File: src/rtl/ram8.sv
// ram8: 8-word x WIDTH-bit register memory (Hack RAM8).
// Rev 1.0 - initial release.
`default_nettype none

module ram8 #(
  parameter int WIDTH = 16
) (
  input  logic             clk,
  input  logic             rst,
  input  logic [WIDTH-1:0] in,
  input  logic             load,
  input  logic [2:0]       address,
  output logic [WIDTH-1:0] out
);

  localparam int DEPTH = 8;

  logic [DEPTH-1:0]            load_sel;
  logic [DEPTH-1:0][WIDTH-1:0] words;

  // dmux8way: the single load strobe goes to exactly one word register
  always_comb begin
    load_sel = '0;
    if (load) begin
      load_sel[address] = 1'b1;
    end
  end

  generate
    for (genvar i = 0; i < DEPTH; i++) begin : g_word
      logic [WIDTH-1:0] q;

      always_ff @(posedge clk) begin
        if (rst) begin
          q <= '0;
        end else if (load_sel[i]) begin
          q <= in;
        end
      end

      assign words[i] = q;
    end
  endgenerate

  // Read is purely combinational: no bypass, so a write shows up after the edge
  assign out = words[address];

endmodule

`default_nettype wire
File: config.mk
export PLATFORM = ihp-sg13g2
export DESIGN_NAME = ram8
export DESIGN_NICKNAME = d
export VERILOG_FILES = /design/src/rtl/ram8.sv
export SDC_FILE = /design/constraint.sdc
export NUM_CORES = 1
export LEC_CHECK = 0
export BUFFER_PORTS_ARGS = -buffer_cell sg13g2_buf_2
export CAP_MARGIN = 20
export CORE_MARGIN = 20
export CORE_UTILIZATION = 38
export CTS_CLUSTER_DIAMETER = 80
export CTS_CLUSTER_SIZE = 8
export DETAILED_ROUTE_END_ITERATION = 10
export SLEW_MARGIN = 10
export SYNTH_ARGS = -nofsm -noshare
export SYNTH_HDL_FRONTEND = slang
export SYNTH_SLANG_ARGS = --single-unit
File: constraint.sdc
create_clock -name clk -period 2.4 [get_ports clk]
set_input_delay 0.24 -clock clk [delete_from_list [all_inputs] [get_ports clk]]
set_output_delay 0.24 -clock clk [all_outputs]
set_load 0.1 [all_outputs]
Word-level counts from Yosys, hierarchy flattened
Index checks and enable logic that the tools add are counted.
{ "word_totals": {"ff_bits": 128, "inputBits": 22, "out_inout_bits": 16, "word_cells": 16} }
{ "classes": {"magnitude_cmp": 2, "muxes": 5, "reduce_logical": 1} }
{ "op_table": {"columns": ["op", "count"], "rows": [
  ["$bmux W16 S3", 1],
  ["$mux W16", 1],
  ["$mux W8", 1],
  ["$lt A3 B4 Y1 const B", 1],
  ["$demux W1 S3", 1],
  ["$ge A3 B1 Y1 const B", 1],
  ["$logic_and A1 B1 Y1", 1],
  ["$mux W1", 1]
]} }

Depth between registers and ports, before layout
Gate-level depths: netlist (run 1).
{ "depth": {"ltp_word": 5, "mapped_depth": 8, "ltp_nobuf": 4} }

Least setup slack after synthesis (run 1)
OpenSTA, ideal clock, no wires.
{ "synth_timing": {"kind": "input to output", "from": "input address[0]", "to": "output out[12]", "t_arrival_ns": 1.412, "t_required_ns": 2.160, "setup_slack_ns": 0.748, "stages": 6, "n_path_buf": 3, "cell_sequence": "buf_8 buf_4 inv_1 buf_2 a22oi_1 o21ai_1"} }
{ "synth_via": {"elab_chain_cells": 2} }
{ "synth_lines": {"columns": ["element", "line", "text"], "rows": [
  ["start: declaration", "12", "input logic [2:0] address,"],
  ["$bmux W16 S3", "46", "assign out = words[address];"],
  ["$mux W16 (implied by the code)", "46", null],
  ["end: declaration", "13", "output logic [WIDTH-1:0] out"]
]} }
No other way between the ends. The select of a mux whose other input is x is not followed.

Worst setup path in the final report (run 1)
{ "layout_timing": {"from": "input address[0]", "to": "output out[5]"} }
The elaborated chain is that of the path after synthesis.

==> flow_summary.json, run 1 <==
{
  "critPathSlowestCell": "buf_1",
  "final_util_pct": 45.47,
  "dr.first_iter.drc_count": 233,
  "routabilityCongestion": 0.4728,
  "yosysTopAreaCellShare_pct": 49.85,
  "n_tap_cell": 0,
  "cts_tree": "built",
  "drtAntennaViolNets": 0,
  "grt_pass1_vias": 5423,
  "synthToLayoutAreaGrowth_pct": 16.52,
  "stdcell_area_um2": 14660,
  "synth-seq-area-share_pct": 49.85,
  "metal2_length_um": 13130,
  "largest_register_ffs": 128,
  "regMostFlops": "g_word.q",
  "yosys-top-cells-area": "dfrbpq_1 (50%), nand2_1 (13%), a21oi_1 (7.1%)",
  "critPathTopFamily": "buffers and inverters",
  "powerDensity_nw_per_um2": 411.4,
  "totalWireLength_um": 25990,
  "rsz0062_at_grt": "no",
  "max_slew_margin_pct": 79.13,
  "htreeDepth": 5,
  "skew_ps": 0,
  "start_util_pct": 39.02,
  "nets": 921,
  "drv_slew": 0,
  "route.metal3.wl_um": 12000,
  "power_w": 0.006030,
  "path_clk_slew_ps": 20,
  "synth_cells": 686,
  "cap_viol_max_count": 0,
  "tns_ps": 0,
  "max_clock_freq_mhz": 572.1,
  "p_leak_nw": 1178,
  "fillers": 1908,
  "placed_area_um2": 13150,
  "slowest_delay_ps": 260,
  "postCtsSetupBuffers": 0,
  "period_minus_slack_ps": 1748,
  "synth_seq_cells": 128,
  "die-area_um2": 49260,
  "vias_per_cell": 5.828,
  "grt.total_usage_pct": 7.264,
  "cts_sinks": 128,
  "clockBufferDepth": 3,
  "worstSetupPathType": "in -> out",
  "violations": "max-fanout violations",
  "routedWlPerCell_um": 28.97,
  "grt_first_pass_wirelength_um": 39720,
  "drv_fanout": 1,
  "critPathArrivalTime_ps": 1510,
  "grt_max_degree": 17,
  "clk_latency_ps": 370,
  "die_w_um": 221.9,
  "crit_fanout": 8,
  "root_buffer": "buf_8",
  "critPathLaunchType": "input port",
  "cts_hold_buffers": 0,
  "synth_top_area_cell": "dfrbpq_1",
  "hold_viol": 0,
  "cp.required_ps": 2160,
  "cts_buffers": 49,
  "crit_path_end_kind": "primary output",
  "ios": 38,
  "vias": 5228,
  "tightest_slew_ps": 523.3,
  "cts-resized-gates": 0,
  "avgSynthCellArea_um2": 18.34,
  "reg_top3": "g_word.q: 128 flops",
  "timing.final.crit_share_pct": 72.83,
  "port_buffers": 37,
  "dr_wl_metal4_um": 848,
  "drc": 0,
  "netlist_area_um2": 12580,
  "core_um2": 32230,
  "row_count": 47,
  "die_h_um": 221.9,
  "post-place-ws_ps": 707.6,
  "hpwl_um": 18720,
  "setup_ws_ps": 652.1,
  "grt-ovfl-total": 0,
  "status": "finished, violations left",
  "antenna_found_initial": 0,
  "dr.pass1.iters": 4,
  "ir_drop_mv": 6.303,
  "yosysWarnings": 1,
  "crit_chain": "buf_2 > buf_1 > buf_1 > mux2_1 > and2_1 > a221oi_1 > o21ai_1 > buf_2",
  "setup_viol": 0,
  "synthFlopType": "dfrbpq_1",
  "critPathBufInv": 4,
  "yosysUniqueCellTypes": 29,
  "layout-drive-gt1-share_pct": 18.06,
  "antenna_cells": 0,
  "hold_path_class": "in -> reg"
}
through the flow:
| stage | hold WS, ps | instances |
|---|---|---|
| after floorplan | 277.4 | 813 |
| after global placement | 285.5 | 848 |
| after detailed placement | 290.3 | 848 |
| after CTS | 75.30 | 897 |
| after global routing | 69.65 | 897 |
| final | 72.79 | 897 |
final timing paths:
check	start	endpoint	slack, ps	cells after the start
min reg2reg	g_word[0].q[4]	g_word[0].q[4]	290	2
max reg2reg	g_word[7].q[10]	g_word[7].q[10]	1920	2
max	address[0]	out[5]	650	8
min	rst	g_word[3].q[12]	70	2
where the power goes:
group	switching, W	internal (W)
sequential	0.0000136	0.00295
combinational	0.000194	0.000102
clock	0.000801	0.00197
Yosys cell counts (2+ instances only):
cell        n
buf_8      21
a21oi_1    98
a22oi_1     9
or2_1       2
nand2_2    34
a21oi_2    30
nor2_2      3
buf_1      20
dfrbpq_1  128
mux2_1     26
o21ai_1     7
mux4_1     20
buf_2       4
buf_4      24
a221oi_1    5
nand2_1   226
nand3_1     3
buf_16      4
nor2b_2     2
and2_1     11
logic make-up after synthesis:
| group | synth area share (%) |
|---|---|
| simple gates | 18.26 |
| compound gates | 12.39 |
| flops | 49.85 |
| buf+inv | 9.635 |
| mux | 9.808 |
| other cells | 0.05770 |
cell usage in the layout (no fill, tap or decap), drive strengths merged, types with 5 or more instances in the layout:
| cell type | count |
|---|---|
| a21oi | 128 |
| a221oi | 5 |
| a22oi | 9 |
| and2 | 11 |
| buf | 157 |
| dfrbpq | 128 |
| mux2 | 26 |
| mux4 | 20 |
| nand2 | 260 |
| o21ai | 7 |
| tiehi | 128 |
cell type report:
cell class,count,area [um2],area share [%]
multi-input combinational,483,5089,34.72
timing repair buffer,108,858.2,5.855
sequential,128,6271,42.78
inverter,1,5.443,0.03714
clock buffer,49,1504,10.26
tie,128,929.0,6.338
layer usage:
metal,share of wire [%],track usage [%],vias to the layer above
Metal5,0,0,-
Metal4,3.3,0.1711,0
Metal3,46,12.09,92
Metal2,51,17.35,2417
Metal1,-,-,2719
Note: power is estimated with default switching activity, not from simulation.
==> run 2: changes to the inputs <==
==> constraint.sdc (replaced) <==
create_clock -name clk -period 1.65 [get_ports clk]
set_input_delay 0.165 -clock clk [delete_from_list [all_inputs] [get_ports clk]]
set_output_delay 0.165 -clock clk [all_outputs]
set_load 0.1 [all_outputs]
==> run 2 against run 1 <==
Against the previous run:
- the flow still finishes with violations (max-fanout violations)
- highest routed layer unchanged
- critical path depth shrank 2
- power grew 47%
- cell count grew 1.1%
- sequential share of layout area shrank 1.4 points
- via count is essentially flat
- die area is the same
- clock skew is the same
- global-route usage grew 0.073 points
- wire length grew 1.6%
- sequential power grew 46%
- register-to-register slack lost 760 ps
==> flow_summary.json, run 2 (synthesis results as in run 1) <==
{
  "totalWireLength_um": 26410,
  "metal2_length_um": 13530,
  "root_buffer": "buf_8",
  "die-area_um2": 49260,
  "layout-drive-gt1-share_pct": 20.29,
  "antenna_cells": 0,
  "grt_max_degree": 17,
  "clockBufferDepth": 3,
  "clk_latency_ps": 370,
  "period_minus_slack_ps": 1376,
  "die_h_um": 221.9,
  "setup_ws_ps": 273.8,
  "drtAntennaViolNets": 0,
  "largest_register_ffs": 128,
  "dr.first_iter.drc_count": 272,
  "vias_per_cell": 5.761,
  "hold_viol": 0,
  "rsz0062_at_grt": "no",
  "stdcell_area_um2": 15160,
  "vias": 5225,
  "cts_buffers": 49,
  "reg_top3": "g_word.q: 128 flops",
  "p_leak_nw": 1161,
  "crit_fanout": 8,
  "hold_path_class": "in -> reg",
  "final_util_pct": 47.02,
  "port_buffers": 37,
  "die_w_um": 221.9,
  "ir_drop_mv": 16.72,
  "crit_path_end_kind": "primary output",
  "start_util_pct": 39.02,
  "htreeDepth": 5,
  "postCtsSetupBuffers": 0,
  "path_clk_slew_ps": 20,
  "tightest_slew_ps": 283.1,
  "drv_slew": 0,
  "fin_cells": 907,
  "hpwl_um": 19240,
  "ios": 38,
  "routedWlPerCell_um": 29.11,
  "core_um2": 32230,
  "max_clock_freq_mhz": 726.6,
  "critPathArrivalTime_ps": 1210,
  "n_tap_cell": 0,
  "violations": "max-fanout violations",
  "powerDensity_nw_per_um2": 583.1,
  "final_common_cell": "nand2_1",
  "post-place-ws_ps": 277.8,
  "cp.required_ps": 1480,
  "drv_fanout": 1,
  "tns_ps": 0,
  "setup_viol": 0,
  "routabilityCongestion": 0.4679,
  "mostFrequentLayoutCells": "nand2_1 (226), dfrbpq_1 (128), tiehi (128)",
  "cts_tree": "built",
  "grt.total_usage_pct": 7.337,
  "cap_viol_max_count": 0,
  "drc": 0,
  "grt_pass1_vias": 5417,
  "grt_first_pass_wirelength_um": 39990,
  "timing.final.crit_share_pct": 83.41,
  "antenna_found_initial": 0,
  "dr_wl_metal4_um": 663,
  "place_inst": 855,
  "placed_area_um2": 13600,
  "critPathLaunchType": "input port",
  "synthToLayoutAreaGrowth_pct": 20.48,
  "status": "finished, violations left",
  "regMostFlops": "g_word.q",
  "cts_sinks": 128,
  "dr.pass1.iters": 5,
  "grt-ovfl-total": 0,
  "worstSetupPathType": "in -> out",
  "nets": 931,
  "fillers": 1875,
  "max_slew_margin_pct": 88.71,
  "row_count": 47,
  "skew_ps": 0,
  "route.metal3.wl_um": 12210
}
-- run 2: report_power, final --
group          total [W]  switching (W)  internal (W)
Clock            0.00406        0.00119       0.00287
Sequential       0.00431      0.0000213       0.00429
Combinational   0.000467       0.000287      0.000180
Total            0.00884        0.00150       0.00734
-- run 2: cell type report --
| class | instances | area [um2] | share of cell area [%] |
|---|---|---|---|
| inverters | 1 | 5.443 | 0.03592 |
| repair buffers | 118 | 1357 | 8.955 |
| multi-input cells | 483 | 5089 | 33.58 |
| clock buffers | 49 | 1504 | 9.925 |
| flip-flops and latches | 128 | 6271 | 41.37 |
| tie cells | 128 | 929.0 | 6.130 |
-- run 2: path summary, 6_finish.rpt --
path / startpoint / cells past startpoint / to / slack [ps]
worst min register to register: g_word[0].q[13] / 2 / g_word[0].q[13] / 300
worst min-delay path: in[1] / 3 / g_word[4].q[1] / 30
worst max-delay path: address[1] / 6 / out[15] / 270
worst max register to register: g_word[3].q[14] / 2 / g_word[3].q[14] / 1160
-- run 2: repair_timing --
item,in CTS,in global routing
gates resized for setup,0,0
hold endpoints to repair,6,1
hold buffers,2,1
-- run 2: per-stage QoR --
step / hold slack (ps) / power (W)
floorplan: 277.4 / 0.004705
global placement: 285.8 / 0.004793
detailed placement: 289.8 / 0.004798
CTS: 6.792 / 0.008849
global route: 9.534 / 0.009053
finish: 31.72 / 0.008837
-- run 2: layer usage --
metal	GRT usage (%)	part of all wire [%]
Metal2	17.68	51
Metal3	12.10	46
Metal4	0.1621	2.5
Metal5	0	0
-- run 2: critical path, stage by stage --
cell and delay, ps:
buf_2 120, buf_1 170, nor3_1 270, a221oi_1 180, o21ai_1 150, buf_16 150
==> run 3: changes to the inputs <==
==> constraint.sdc (replaced) <==
create_clock -name clk -period 1.2 [get_ports clk]
set_input_delay 0.12 -clock clk [delete_from_list [all_inputs] [get_ports clk]]
set_output_delay 0.12 -clock clk [all_outputs]
set_load 0.1 [all_outputs]
==> run 3 against run 2 <==
Against the previous run:
- the flow finishes with violations (max-fanout violations, negative setup slack)
- critical endpoint is now out[3]
- wire length fell by 0.41%
- flip-flop and latch count did not move
- design area rose by 5.9%
- power rose by 38%
- critical path depth fell by 2
- clock skew did not move
- via count rose by 2.8%
- worst setup slack got worse by 400 ps
- sequential share of layout area fell by 2.2 points
==> flow_summary.json, run 3 (synthesis results as in run 1) <==
{
  "die-area_um2": 49260,
  "grt_first_pass_wirelength_um": 41090,
  "layout-drive-gt1-share_pct": 22.97,
  "clk_latency_ps": 370,
  "port_buffers": 37,
  "tightest_slew_ps": 294.9,
  "drv_fanout": 1,
  "routabilityCongestion": 0.4721,
  "holdPathStages": 6,
  "status": "finished, violations left",
  "totalWireLength_um": 26300,
  "period_minus_slack_ps": 1326,
  "grt_pass1_vias": 5737,
  "cts_tree": "built",
  "stdcell_area_um2": 16040,
  "power_w": 0.01220,
  "placed_area_um2": 14150,
  "row_count": 47,
  "r2r_cells": 3,
  "powerDensity_nw_per_um2": 760.4,
  "n_tap_cell": 0,
  "crit_fanout": 2,
  "grt-ovfl-total": 0,
  "vias": 5369,
  "worstSetupPathType": "reg -> out",
  "die_w_um": 221.9,
  "fin_cells": 949,
  "p_leak_nw": 1128,
  "skew_ps": 0,
  "hold_path_class": "in -> reg",
  "r2r_slack_ps": 410,
  "drc": 0,
  "max_clock_freq_mhz": 754.0,
  "drtAntennaViolNets": 0,
  "holdWs_ps": 229.9,
  "htreeDepth": 5,
  "fillers": 1817,
  "final_common_cell": "nand2_1",
  "hold_end": "g_word[1].q[0]",
  "ir_drop_mv": 9.858,
  "largest_register_ffs": 128,
  "hpwl_um": 19430,
  "setup_ws_ps": -126.2,
  "die_h_um": 221.9,
  "violations": "max-fanout violations, negative setup slack",
  "setup_viol": 7,
  "hold_viol": 0,
  "dr.first_iter.drc_count": 241,
  "cts_buffers": 49,
  "hold_path.startpoint": "load",
  "cts_sinks": 128,
  "cp.required_ps": 1080,
  "reg2reg_from": "g_word[5].q[3]",
  "timing.final.crit_share_pct": 110.5,
  "ios": 38,
  "drv_slew": 0,
  "antenna_cells": 0,
  "regMostFlops": "g_word.q",
  "nets": 973,
  "synthToLayoutAreaGrowth_pct": 27.55,
  "cap_viol_max_count": 0,
  "grt.total_usage_pct": 7.395,
  "final-seq-area_um2": 6291,
  "mostFrequentLayoutCells": "nand2_1 (226), tiehi (128), dfrbpq_1 (117)",
  "dr.pass1.iters": 5,
  "critPathArrivalTime_ps": 1210,
  "r2r-end": "g_word[5].q[3]",
  "max_slew_margin_pct": 88.24,
  "multi_input_area_um2": 5108,
  "reg_top3": "g_word.q: 128 flops",
  "place_inst": 874,
  "start_util_pct": 39.02,
  "root_buffer": "buf_8",
  "routedWlPerCell_um": 27.71,
  "rsz0062_at_grt": "yes",
  "grt_max_degree": 17,
  "vias_per_cell": 5.658,
  "clockBufferDepth": 3,
  "path_clk_slew_ps": 20,
  "core_um2": 32230,
  "crit_path_end_kind": "primary output",
  "critPathLaunchType": "register",
  "antenna_found_initial": 0
}
[run 3: cell count changes in the layout (fill, tap and decap cells not counted), moves of 4 or more]
| cell | before | now |
|---|---|---|
| dfrbpq_1 | 128 | 117 |
| buf_8 | 37 | 42 |
| dfrbpq_2 | 0 | 11 |
| mux2_1 | 26 | 18 |
| dlygate4sd3_1 | 3 | 18 |
| buf_1 | 52 | 66 |
| buf_4 | 2 | 6 |
| mux2_2 | 0 | 8 |
| buf_16 | 24 | 32 |
| buf_2 | 49 | 45 |
[run 3: timing repair]
action	in CTS	in global routing
pin swaps	8	4
setup buffers	6	2
endpoints found under the setup margin	10	15
resized for setup	5	16
hold buffers	18	0
hold endpoints to repair	92	0
[run 3: final cells by class]
class	instances	area share, %
Sequential cell	128	39.21
Inverter	1	0.04523
Clock buffer	49	9.375
Timing Repair Buffer	160	13.75
Multi-Input combinational cell	483	31.83
Tie cell	128	5.790
[run 3: where the power goes]
part | internal (W) | total (W) | switching (W)
sequential | 0.00590 | 0.00593 | 0.0000279
clock | 0.00394 | 0.00555 | 0.00160
combinational | 0.000321 | 0.000730 | 0.000409
total | 0.0102 | 0.0122 | 0.00204
[run 3: how the worst max path moves through the flow]
stage                         startpoint              to  slack, ps  depth (start not counted)
after floorplan               address[0]         out[12]       -170                          6
after global routing      g_word[3].q[3]          out[3]       -220                          4
after detailed placement      address[2]  g_word[3].q[0]        -50                          8
final                     g_word[3].q[3]          out[3]       -130                          4
after global placement        address[2]          out[3]        -60                          7
after CTS                 g_word[3].q[3]          out[3]       -150                          4
[run 3: routing by layer]
metal   global-route usage [%]  up-vias  wire length, um  part of all wire (%)
Metal1                       -     2829                -                     -
Metal2                   18.15     2435            13870                    53
Metal3                   11.93      105            11630                    44
Metal4                  0.1711        0              797                   3.0
Metal5                       0        -                0                     0
[run 3: critical path: stages, from the launching register on]
cell and delay (ps):
dfrbpq_1 180, mux2_1 140, a221oi_1 170, o21ai_1 210, buf_16 140
[run 3: stage by stage]
step / setup TNS, ps / setup slack, ps / utilization [%]
after global placement: -263.8 / -56.39 / 43.86
final: -512.2 / -126.2 / 49.77
after detailed placement: -503.8 / -52.00 / 43.89
after global routing: -1141 / -223.7 / 49.77
after CTS: -740.3 / -149.0 / 49.64
after floorplan: -1104 / -172.4 / -
